`config.mk`:
```
export PLATFORM = ihp-sg13g2
export DESIGN_NAME = da_serial_fir3
export DESIGN_NICKNAME = d
export VERILOG_FILES = /design/src/rtl/da_fir_pkg.sv /design/src/rtl/da_tap_sreg.sv /design/src/rtl/da_serial_fir3.sv
export SDC_FILE = /design/constraint.sdc
export NUM_CORES = 1
export LEC_CHECK = 0
export ABC_AREA = 1
export BUFFER_PORTS_ARGS = -buffer_cell sg13g2_buf_2
export CAP_MARGIN = 5
export CORE_MARGIN = 20
export CORE_UTILIZATION = 49
export DETAILED_ROUTE_END_ITERATION = 8
export PLACE_DENSITY = 0.69
export SLEW_MARGIN = 5
export SYNTH_ARGS = -nofsm -noshare
export SYNTH_HDL_FRONTEND = slang
export SYNTH_HIERARCHICAL = 1
export SYNTH_SLANG_ARGS = --single-unit
```
`constraint.sdc`:
```
create_clock -name clk -period 1.7 [get_ports clk]
set_input_delay 0.34 -clock clk [delete_from_list [all_inputs] [get_ports clk]]
set_output_delay 0.34 -clock clk [all_outputs]
set_load 0.01 [all_outputs]
```
`src/rtl/da_fir_pkg.sv`:
```
// Shared constants for the bit-serial DA 3-tap FIR: default widths,
// filter coefficients and state encoding.
package da_fir_pkg;
  localparam int B_DEF = 8;
  localparam int W_DEF = 12;

  localparam int C0 = -2;
  localparam int C1 = 3;
  localparam int C2 = 1;

  localparam logic [0:0] IDLE = 1'b0;
  localparam logic [0:0] RUN  = 1'b1;
endpackage

```
`src/rtl/da_tap_sreg.sv`:
```
// B-bit parallel-load, MSB-out left-shift register; load wins over shift.
module da_tap_sreg #(
  parameter int B = 8
) (
  input  logic         clk,
  input  logic         reset,
  input  logic         load,
  input  logic         shift,
  input  logic [B-1:0] d,
  output logic         msb
);
  logic [B-1:0] q;

  always_ff @(posedge clk) begin
    if (reset)      q <= '0;
    else if (load)  q <= d;
    else if (shift) q <= {q[B-2:0], 1'b0};
  end

  assign msb = q[B-1];
endmodule

```
`src/rtl/da_serial_fir3.sv`:
```
// Bit-serial DA engine for a 3-tap FIR (-2, 3, 1) with an external DA table.
// Define DA_FIR_SAT_EN to clamp y to the B-bit signed range.
module da_serial_fir3
  import da_fir_pkg::*;
#(
  parameter int B = B_DEF,
  parameter int W = B + 4
) (
  input  logic         clk,
  input  logic         reset,
  input  logic [B-1:0] x_in,
  input  logic         in_valid,
  output logic         in_ready,
  output logic [2:0]   table_in,
  input  logic [3:0]   table_out,
  output logic [W-1:0] y,
  output logic         y_valid,
  output logic         busy
);
  localparam int CW = (B > 1) ? $clog2(B) : 1;

  logic [0:0]          state;
  logic [B-1:0]        x0, x1, x2;
  logic [CW-1:0]       count;
  logic signed [W-1:0] acc, t, acc_nx, y_fin;
  logic                accept, last;
  logic [2:0]          msb;
  logic [2:0][B-1:0]   ld_d;

  assign in_ready = (state == IDLE);
  assign busy     = (state == RUN);
  assign accept   = in_valid && in_ready;
  assign last     = busy && (count == CW'(B - 1));

  // Shift regs load the post-shift delay line: s0<-x_in, s1<-x0, s2<-x1.
  assign ld_d = {x1, x0, x_in};

  for (genvar i = 0; i < 3; i++) begin : g_tap
    da_tap_sreg #(.B(B)) u_tap (
      .clk   (clk),
      .reset (reset),
      .load  (accept),
      .shift (busy),
      .d     (ld_d[i]),
      .msb   (msb[i])
    );
  end

  assign table_in = busy ? msb : 3'b000;
  assign t        = {{(W-4){table_out[3]}}, table_out};

  // The MSB slice carries the negative two's-complement weight.
  assign acc_nx = (count == '0) ? -t : (acc <<< 1) + t;

`ifdef DA_FIR_SAT_EN
  localparam logic signed [W-1:0] SMAX = W'((1 << (B - 1)) - 1);
  localparam logic signed [W-1:0] SMIN = ~SMAX;

  always_comb begin
    y_fin = acc_nx;
    if (acc_nx > SMAX)      y_fin = SMAX;
    else if (acc_nx < SMIN) y_fin = SMIN;
  end
`else
  assign y_fin = acc_nx;
`endif

  always_ff @(posedge clk) begin
    if (reset) begin
      state   <= IDLE;
      x0      <= '0;
      x1      <= '0;
      x2      <= '0;
      count   <= '0;
      acc     <= '0;
      y       <= '0;
      y_valid <= 1'b0;
    end else begin
      y_valid <= 1'b0;
      if (state == IDLE) begin
        if (accept) begin
          x2    <= x1;
          x1    <= x0;
          x0    <= x_in;
          count <= '0;
          state <= RUN;
        end
      end else begin
        acc   <= acc_nx;
        count <= count + CW'(1);
        if (last) begin
          y       <= y_fin;
          y_valid <= 1'b1;
          state   <= IDLE;
        end
      end
    end
  end
endmodule

```
======== After elaboration in Yosys (flattened, before gate mapping) ========
Cells that the tools add are included.
cells by class
  add/sub/neg operators ................... 3
  multipliers ............................. 0
  divide/modulo/power cells ............... 0
  $lt $le $gt $ge ......................... 0
  equality and inequality tests ........... 1
  shifts and indexed selects .............. 0
  muxes and demuxes ....................... 14
  bitwise operators ....................... 1
  reductions and logical operators ........ 7
operators with widths
  kind                                          number
  2-to-1 mux 8 bit                              6
  adder 12 x 4 -> 12 bit                        1
  2-to-1 mux 12 bit                             1
  negation 4 -> 12 bit                          1
  2-to-1 mux 3 bit                              3
  2-to-1 mux 1 bit                              4
  AND reduction 2 bit                           2
  adder 3 x 1 -> 3 bit (second input constant)  1
  == test 3 bit (second input constant)         1
  logical NOT 3 bit                             1
  logical AND 1 bit                             2
  nonzero test 2 bit                            1
  OR reduction 2 bit                            1
  NOT 1 bit                                     1
storage, ports and cells
  flip-flop bits (word level) ............. 68
  latch bits .............................. 0
  bits in writable memories ............... 0
  bits in read-only memories .............. 0
  bits of input ports ..................... 15
  output and inout port bits .............. 18
  word-level logic and storage cells ...... 36
  memories kept ........................... 0

======== Longest topological paths before layout ========
Gate-level depths: netlist of run 1.
  depth after elaboration ................. 4
  mapped depth ............................ 16
  mapped depth without buffers ............ 15

======== Modules after synthesis ========
Netlist of run 1, hierarchy kept.
modules (own cells, without submodules)
  module          instances  cells an instance  area each (um^2)
  da_serial_fir3  1          277                4151.3
  da_tap_sreg     3          57                 823.7

======== Worst setup path after synthesis of run 1 ========
Ideal clock, no wire load.
  path kind ............................... register to register
  from .................................... reg state (netlist: busy)
  to ...................................... reg g_tap[0].u_tap.q[1]
  library setup time ...................... 0.120 ns
  data arrival time ....................... 1.463 ns
  data required time ...................... 1.580 ns
  slack ................................... 0.117 ns
  stages on the path, launching flop included .. 10
  clock period less this slack ............ 1.583 ns
  path through ............................ dfrbpq_1 -> buf_2 -> nor2b_1 -> buf_1 -> buf_1 -> buf_16 -> nor2_2 -> nand2_1 -> nor2b_1 -> nor2b_1
between the ends
  cells in the longest elaborated chain, start to end .. 3
  elaborated cells between the ends (all ways) .. 4
  those cells by class .................... mux (1); bitwise (1); reduce/logical (2)
RTL lines
  what                                                    RTL line              source
  from (decl)                                             da_serial_fir3.sv:22  logic [0:0] state;
  from (signal assigned)                                  da_serial_fir3.sv:70  state <= IDLE;
  from (signal assigned)                                  da_serial_fir3.sv:86  state <= RUN;
  from (signal assigned)                                  da_serial_fir3.sv:94  state <= IDLE;
  NOT 1 bit (no line) (*)                                 -
  logical AND 1 bit (*)                                   da_serial_fir3.sv:32  assign accept = in_valid && in_ready;
  named net accept                                        da_serial_fir3.sv:26  logic accept, last;
  2-to-1 mux 8 bit or nonzero test 2 bit (tied branches)  -
  to (signal assigned)                                    da_tap_sreg.sv:17     else if (shift) q <= {q[B-2:0], 1'b0};
  to (decl)                                               da_tap_sreg.sv:12     logic [B-1:0] q;
The timed path passes the listed nets; every way through them passes the cells marked *.
A chain may end at the register's enable or synchronous reset.

======== Final worst setup path of run 1 ========
  from .................................... reg acc[0]
  to ...................................... reg y[11]
between the ends
  cells in the longest elaborated chain, start to end .. 2
RTL lines
  what                    RTL line              source
  from (decl)             da_serial_fir3.sv:25  logic signed [W-1:0] acc, t, acc_nx, y_fin;
  from (signal assigned)  da_serial_fir3.sv:89  acc <= acc_nx;
  adder 12 x 4 -> 12 bit  da_serial_fir3.sv:53  assign acc_nx = (count == '0) ? -t : (acc <<< 1) + t;
  2-to-1 mux 12 bit       da_serial_fir3.sv:53
  to (signal assigned)    da_serial_fir3.sv:92  y <= y_fin;
  to (decl)               da_serial_fir3.sv:16  output logic [W-1:0] y,
No other way between the ends.

==> out/metrics.cfg, run 1 <==
[clocking]
cts_setup_buffers=0
holdBufCountCts=0
htree_num_levels=4
clock_sinks=68
cts_resized=0
cts_inserted_buffers=17
root_buffer=buf_4
clk_latency_ps=340
tritoncts=done
clk_pin_slew_ps=30
cts_buffer_depth=2

[synthesis]
ys_types=27
ys_seq_elements=68
yosysMostFrequentCell=nand2_1
synth.top_cell.area_share_pct=50.3
ys_top_cells_by_count=102 x nand2_1, 68 x dfrbpq_1, 55 x o21ai_1
yosys_warnings=6
ys_seq_area_share_pct=50.3
synth.area.top_cells=dfrbpq_1 50%, nand2_1 11%, o21ai_1 7.5%, a21oi_1 4.9%, nor2b_1 4.5%
synth_top_area_cell=dfrbpq_1
synth_area_mm2=0.00662
avgSynthCellArea_um2=14.8
postSynthCellCount=448
synthFlopType=dfrbpq_1

[drt]
finalWirelength_mm=10.8
drt_iter0_markers=147
num_vias=3067
dr.pass1.iters=6
ant_nets=0
drc=0
post_drt_wl_per_cell_um=18.3
vias_per_cell=5.22

[sta]
drv_fanout=1
rsz0062_at_grt=no
fin_crit_sh_pct=87.1
hold_viol=0
worst_pin_slew_ps=293
worst_slack_ps=219
slew_violations=0
slew_headroom_pct=88.3
skew_ps=5.30
finalSetupViolations=0
setup_tns_ps=0
fin_crit_ps=1480
fmax_ghz=0.675

[placed_design]
place_hpwl_mm=8.23
port_buffers=32
pre_cts_slack_ps=55.8
gp_congestion=0.485

[worst_setup_path]
end_kind=register
slowest_delay_ps=220
worstSetupPathType=reg2reg
reg2reg_slack_ps=220
worstPathCellList=nand2_2 > o21ai_1 > nand3_1 > nand2_2 > nand3_1 > nand2_2 > nand3_1 > nand2_2 > nand3_1 > nand2_1 > nand2_1 > nand3_1 > nand2_1 > nand2_1 > nand2_1
r2r-end=y[11]
critPathMaxFanout=3
worstPathRequired_ps=1920
critical_path.startpoint=acc[0]
rr_startpoint=acc[0]
cpMaxStageDelayCell=dfrbpq_1
start_kind=register
r2r_cells=15
worstPathArrival_ps=1700
worstSetupEndpoint=y[11]

[pwr]
peakVddDrop_v=0.00840
p_leak_nw=366
pwr_density_cell_mw_per_mm2=492
design_power_total_w=0.00383

[global_routing]
antenna_found_initial=0
grt_max_degree=17
grt_pass1_wl_mm=17.6
first_global_vias=3085
grt_overflow=0
track_usage_pct=6.32

[status]
status=finished with violations
violations=max-fanout violations

[hold_path]
hp-class=in2reg
min_path_cells=3

[floorplanning]
die_area_mm2=0.0244
start_util_pct=50.5
dieWidth_um=156
taps=0
rows=30
core_mm2=0.0131
die_h_um=156
io_pins=33

[run]
cap_violations=0

[layout]
drive_above_1_share_pct=10.9
final_util_pct=59.4
fin_nets=593
num_antenna_cells=0
area_growth_pct=17.6

==> critical path: cells and delay by family, from the launching register on <==
family | cells | cell delay (ps)
and+or+nand+nor | 14 | 990
AOI/OAI and AO/OA | 1 | 160
DFF | 1 | 220
==> flip-flops by register name, summed over array words and instances, names as in the netlist <==
register / count
g_tap.u_tap/q: 24
acc: 11
count: 3
x0: 8
x1: 8
y: 12
busy: 1
y_valid: 1
==> area by class of cell <==
class                      instances  area [um^2]
clock buffer                      17          392
inverter                          51          285
tie                               68          494
clock inverter                    12         65.3
multi-input combinational        309         2710
sequential                        68         3330
fill                             733         5330
timing repair buffer              63          519
==> power by group <==
group / switching (W) / internal, W
registers: 0.0000379 / 0.00226
logic: 0.000213 / 0.000126
clock network: 0.000461 / 0.000730
==> metrics by stage <==
stage	instance area, um^2	cells	hold slack [ps]
4_1_cts	7790	588	160
6_report	7790	588	173
3_5_place_dp	7330	559	280
3_3_place_gp	7330	559	278
2_1_floorplan	7090	512	275
5_1_grt	7790	588	141
==> metal layers <==
| layer | track usage, % | routed length [um] | vias to the layer above | share of wire [%] |
|---|---|---|---|---|
| Metal3 | 9.61 | 4600 | 47 | 43 |
| Metal2 | 16.5 | 5950 | 1329 | 55 |
| Metal5 | 0 | 0 | - | 0 |
| Metal1 | - | - | 1691 | - |
| Metal4 | 0 | 227 | 0 | 2.1 |
==> logic make-up after synthesis <==
family / synth area share [%]
xor gates and xnor gates: 2.85
buffers and inverters: 8.41
other: 0.438
DFF: 50.3
AOI/OAI and AO/OA: 13.4
and+or+nand+nor: 24.6
==> worst min path at each step <==
| stage | from | end | slack (ps) |
|---|---|---|---|
| finish | x_in[1] | x0[1] | 170 |
| floorplan | x0[4] | x1[4] | 280 |
| detailed placement | y[1] | y[1] | 280 |
| global placement | y[1] | y[1] | 280 |
| CTS | x_in[1] | x0[1] | 160 |
| global route | x_in[4] | x0[4] | 140 |
==> placed cells by master, fill, tap and decap left out, types with 6 or more instances in the layout <==
cell type,n
nor2_1,15
xnor2_1,7
o21ai_1,55
a21oi_1,36
nand2b_1,10
buf_8,16
buf_2,34
nor2b_1,33
inv_1,61
nand3_1,25
buf_1,29
tiehi,68
dfrbpq_1,68
xor2_1,6
nand2_1,102
(Power assumes the default switching activity.)
==> run 2, diff against run 1 <==
CORE_UTILIZATION = 59   (was 49)
MAX_ROUTING_LAYER = Metal4   (was default)
PLACE_DENSITY = 0.81   (was 0.69)
SLEW_MARGIN = default   (was 5)
==> out/metrics.cfg, run 2 (same netlist as run 1, synthesis figures left out) <==
[layout]
fin_nets=591
reg_top3=g_tap.u_tap/q: 24 flops, y: 12 flops, acc: 11 flops
num_antenna_cells=0
final_common_cell=nand2_1
fill_cells=548
final_util_pct=72.1
area_growth_pct=17.4
multi_input_area_mm2=0.00271
largest_reg_flops=24
largest-register=g_tap.u_tap/q
regArea_mm2=0.00333
layout_common_cells=102 x nand2_1, 68 x dfrbpq_1, 68 x tiehi, 61 x inv_1, 55 x o21ai_1
drive_above_1_share_pct=10.8

[clocking]
cts_resized=0
htree_num_levels=4
clock_sinks=68
holdBufCountCts=0
tritoncts=done
clk_pin_slew_ps=30
root_buffer=buf_4
cts_inserted_buffers=17
clk_latency_ps=330
cts_setup_buffers=0
cts_buffer_depth=2

[drt]
post_drt_wl_per_cell_um=18.8
drt_iter0_markers=163
finalWirelength_mm=11.0
vias_per_cell=5.32
dr.pass1.iters=4
ant_nets=0
num_vias=3116
drc=0

[sta]
skew_ps=5.16
rsz0062_at_grt=no
setup_tns_ps=0
drv_fanout=1
hold_viol=0
fin_crit_sh_pct=89.2
worst_slack_ps=184
worst_pin_slew_ps=269
fin_crit_ps=1520
slew_headroom_pct=89.3
slew_violations=0
fmax_ghz=0.660
finalSetupViolations=0

[pwr]
design_power_total_w=0.00382
internal-power_w=0.00312
peakVddDrop_v=0.00655
p_sw_w=0.000705
clkPwrFrac_pct=30.9
power_frac_comb_pct=8.9
p_seq_share_pct=60.3
p_leak_nw=220
p_sw_share_pct=18.4
pwr_density_cell_mw_per_mm2=492

[hold_path]
hp-class=in2reg
min_path_cells=2

[floorplanning]
dieWidth_um=146
taps=0
io_pins=33
rows=27
start_util_pct=61.4
die_area_mm2=0.0213
core_mm2=0.0108
die_h_um=146

[run]
cap_violations=0

[placed_design]
gp_congestion=0.605
pre_cts_slack_ps=62.8
port_buffers=32
place_hpwl_mm=8.57

[global_routing]
grt_overflow=0
antenna_found_initial=0
grt_max_degree=17
first_global_vias=3032
grt_pass1_wl_mm=17.8
track_usage_pct=10.1

[worst_setup_path]
end_kind=register
critPathMaxFanout=3
worstSetupPathType=reg2reg
cp_top_family=simple AND/OR/NAND/NOR gates
crit_buf_inv=0
crit_cells=14
start_kind=register
r2r_cells=14
slowest_delay_ps=220
cpMaxStageDelayCell=dfrbpq_1
worstPathRequired_ps=1910
worstPathCellList=nand2_2 > o21ai_1 > nand3_1 > nand2_2 > nand3_1 > nand2_2 > nand3_1 > nand2_2 > nand3_1 > nand3_1 > nand3_1 > nand2_1 > nand2_1 > nand2_1
cpMostUsedCell=nand3_1
worstPathArrival_ps=1730

[status]
status=finished with violations
violations=max-fanout violations

[run 2: changes by cell type in the layout (fill, tap and decap cells not counted)]
cell / previous run / this run
buf_2: 34 / 33
buf_1: 29 / 28
[run 2: final timing paths]
kind	startpoint	to	slack, ps
max	acc[0]	y[11]	180
min	reset	g_tap[2].u_tap/q[6]	170
max reg2reg	acc[0]	y[11]	180
min reg2reg	y[3]	y[3]	290
[run 2: power by group through the flow]
stage                     combinational (W)  sequential (W)  clock [W]
after floorplan                    0.000266         0.00232          0
after global placement             0.000322         0.00232          0
after detailed placement           0.000333         0.00233          0
after CTS                          0.000336         0.00230    0.00121
after global routing               0.000382         0.00231    0.00127
final                              0.000339         0.00230    0.00118
[run 2: metrics by stage]
step                      std cells  instance area [um^2]  hold slack (ps)
after floorplan                 512                  7090              275
after global placement          557                  7320              278
after detailed placement        557                  7320              284
after CTS                       586                  7770              162
after global routing            586                  7770              161
final                           586                  7770              165
[run 2: final cells by class]
class                   count  area share, %
clock buffers              17           5.04
clock inverters            12          0.840
inverters                  51           3.66
multi-input cells         309           34.8
flip-flops and latches     68           42.8
tie cells                  68           6.35
repair buffers             61           6.46
[run 2: routing by layer]
layer,wire length [um],vias to the layer above,GRT usage (%)
Metal5,0,-,-
Metal4,548,0,0
Metal3,4210,98,9.79
Metal2,6230,1337,20.5
Metal1,-,1681,-
==> run 3, diff against run 2 <==
CORE_UTILIZATION = 61   (was 59)
CTS_BUF_LIST = sg13g2_buf_2 sg13g2_buf_4 sg13g2_buf_8   (was default)
PLACE_DENSITY = 0.84   (was 0.81)
SKIP_CTS_REPAIR_TIMING = 1   (was default)
==> out/metrics.cfg, run 3 (same netlist as run 1, synthesis figures left out) <==
[floorplanning]
io_pins=33
die_h_um=144
start_util_pct=65.0
taps=0
die_area_mm2=0.0208
dieWidth_um=144
core_mm2=0.0102
rows=26

[sta]
drv_fanout=1
rsz0062_at_grt=no
finalSetupViolations=0
setup_tns_ps=0
hold_viol=0
fin_crit_sh_pct=89.6
fin_crit_ps=1520
worst_pin_slew_ps=340
fmax_ghz=0.656
skew_ps=3.38
slew_headroom_pct=86.4
slew_violations=0

[run]
cap_violations=0

[layout]
largest_reg_flops=24
multi_input_area_mm2=0.00271
final_common_cell=nand2_1
fin_cells=589
area_growth_pct=18.0
fin_nets=594
regArea_mm2=0.00333
reg_top3=g_tap.u_tap/q: 24 flops, y: 12 flops, acc: 11 flops
final_util_pct=76.7
drive_above_1_share_pct=10.9
num_antenna_cells=0
fill_cells=461
layout_common_cells=102 x nand2_1, 68 x dfrbpq_1, 68 x tiehi, 61 x inv_1, 55 x o21ai_1
largest-register=g_tap.u_tap/q
fin_area_mm2=0.00781

[clocking]
clk_pin_slew_ps=30
htree_num_levels=4
cts_inserted_buffers=17
tritoncts=done
clk_latency_ps=330
cts_buffer_depth=2
clock_sinks=68
root_buffer=buf_4

[drt]
post_drt_wl_per_cell_um=19.2
drc=0
ant_nets=0
dr.pass1.iters=4
finalWirelength_mm=11.3
vias_per_cell=5.27
num_vias=3106
drt_iter0_markers=203

[pwr]
power_frac_comb_pct=9.0
p_seq_share_pct=60.0
p_leak_nw=190
pwr_density_cell_mw_per_mm2=492
peakVddDrop_v=0.00549
p_sw_w=0.000718
clkPwrFrac_pct=30.9
p_sw_share_pct=18.7
internal-power_w=0.00312
design_power_total_w=0.00384

[status]
violations=max-fanout violations
status=finished with violations

[placed_design]
gp_congestion=0.639
place_inst=559
place_hpwl_mm=8.64
port_buffers=32
placed_area_mm2=0.00735

[global_routing]
first_global_vias=3138
grt_overflow=0
grt_pass1_wl_mm=18.4
grt_util_metal3_pct=11.8
grtUsagemetal4_pct=0
use_metal2_pct=19.8
antenna_found_initial=0
grt_max_degree=17
busiest_layer=Metal2
track_usage_pct=10.6

[hold_path]
hp-class=in2reg

[worst_setup_path]
critPathMaxFanout=8
start_kind=register
worstSetupPathType=reg2out
end_kind=output port
worstPathArrival_ps=1180
worstPathRequired_ps=1360

[run 3: cell count changes in the layout (fill, tap and decap cells not counted)]
cell	change
buf_1	+2
buf_8	+1
[run 3: power by group through the flow]
stage               logic, W  clock network [W]  registers [W]
finish              0.000346            0.00119        0.00231
global route        0.000389            0.00127        0.00231
CTS                 0.000337            0.00121        0.00231
detailed placement  0.000335                  0        0.00233
global placement    0.000324                  0        0.00232
floorplan           0.000266                  0        0.00232
[run 3: area by class of cell]
type / instances / area share [%]
sequential: 68 / 42.6
inverter: 51 / 3.65
timing repair buffer: 64 / 6.92
tie: 68 / 6.32
clock buffer: 17 / 5.02
multi-input combinational: 309 / 34.6
clock inverter: 12 / 0.836
[run 3: critical path, cell delays in order, from the launching register on]
cell and delay (ps):
dfrbpq_1 220, buf_1 200, buf_1 200, nand2_1 100, inv_1 40, buf_2 80
[run 3: through the flow]
stage | worst slack, ps | hold slack (ps)
4_1_cts | 157 | 166
6_report | 176 | 175
2_1_floorplan | 117 | 275
3_3_place_gp | 132 | 277
3_5_place_dp | 20.6 | 284
5_1_grt | 5.04 | 153
[run 3: final timing paths]
check | from | endpoint | slack [ps] | cells past startpoint
worst min-delay path | x_in[4] | x0[4] | 180 | 3
worst max-delay path | busy | table_in[0] | 180 | 5
worst min register to register | y[6] | y[6] | 290 | 2
worst max register to register | acc[0] | y[9] | 200 | 12
[run 3: metal layers]
layer | share of wire [%] | wire length [um] | vias up
Metal1 | - | - | 1685
Metal2 | 55 | 6210 | 1360
Metal3 | 42 | 4790 | 61
Metal4 | 2.9 | 330 | 0
Metal5 | 0 | 0 | -
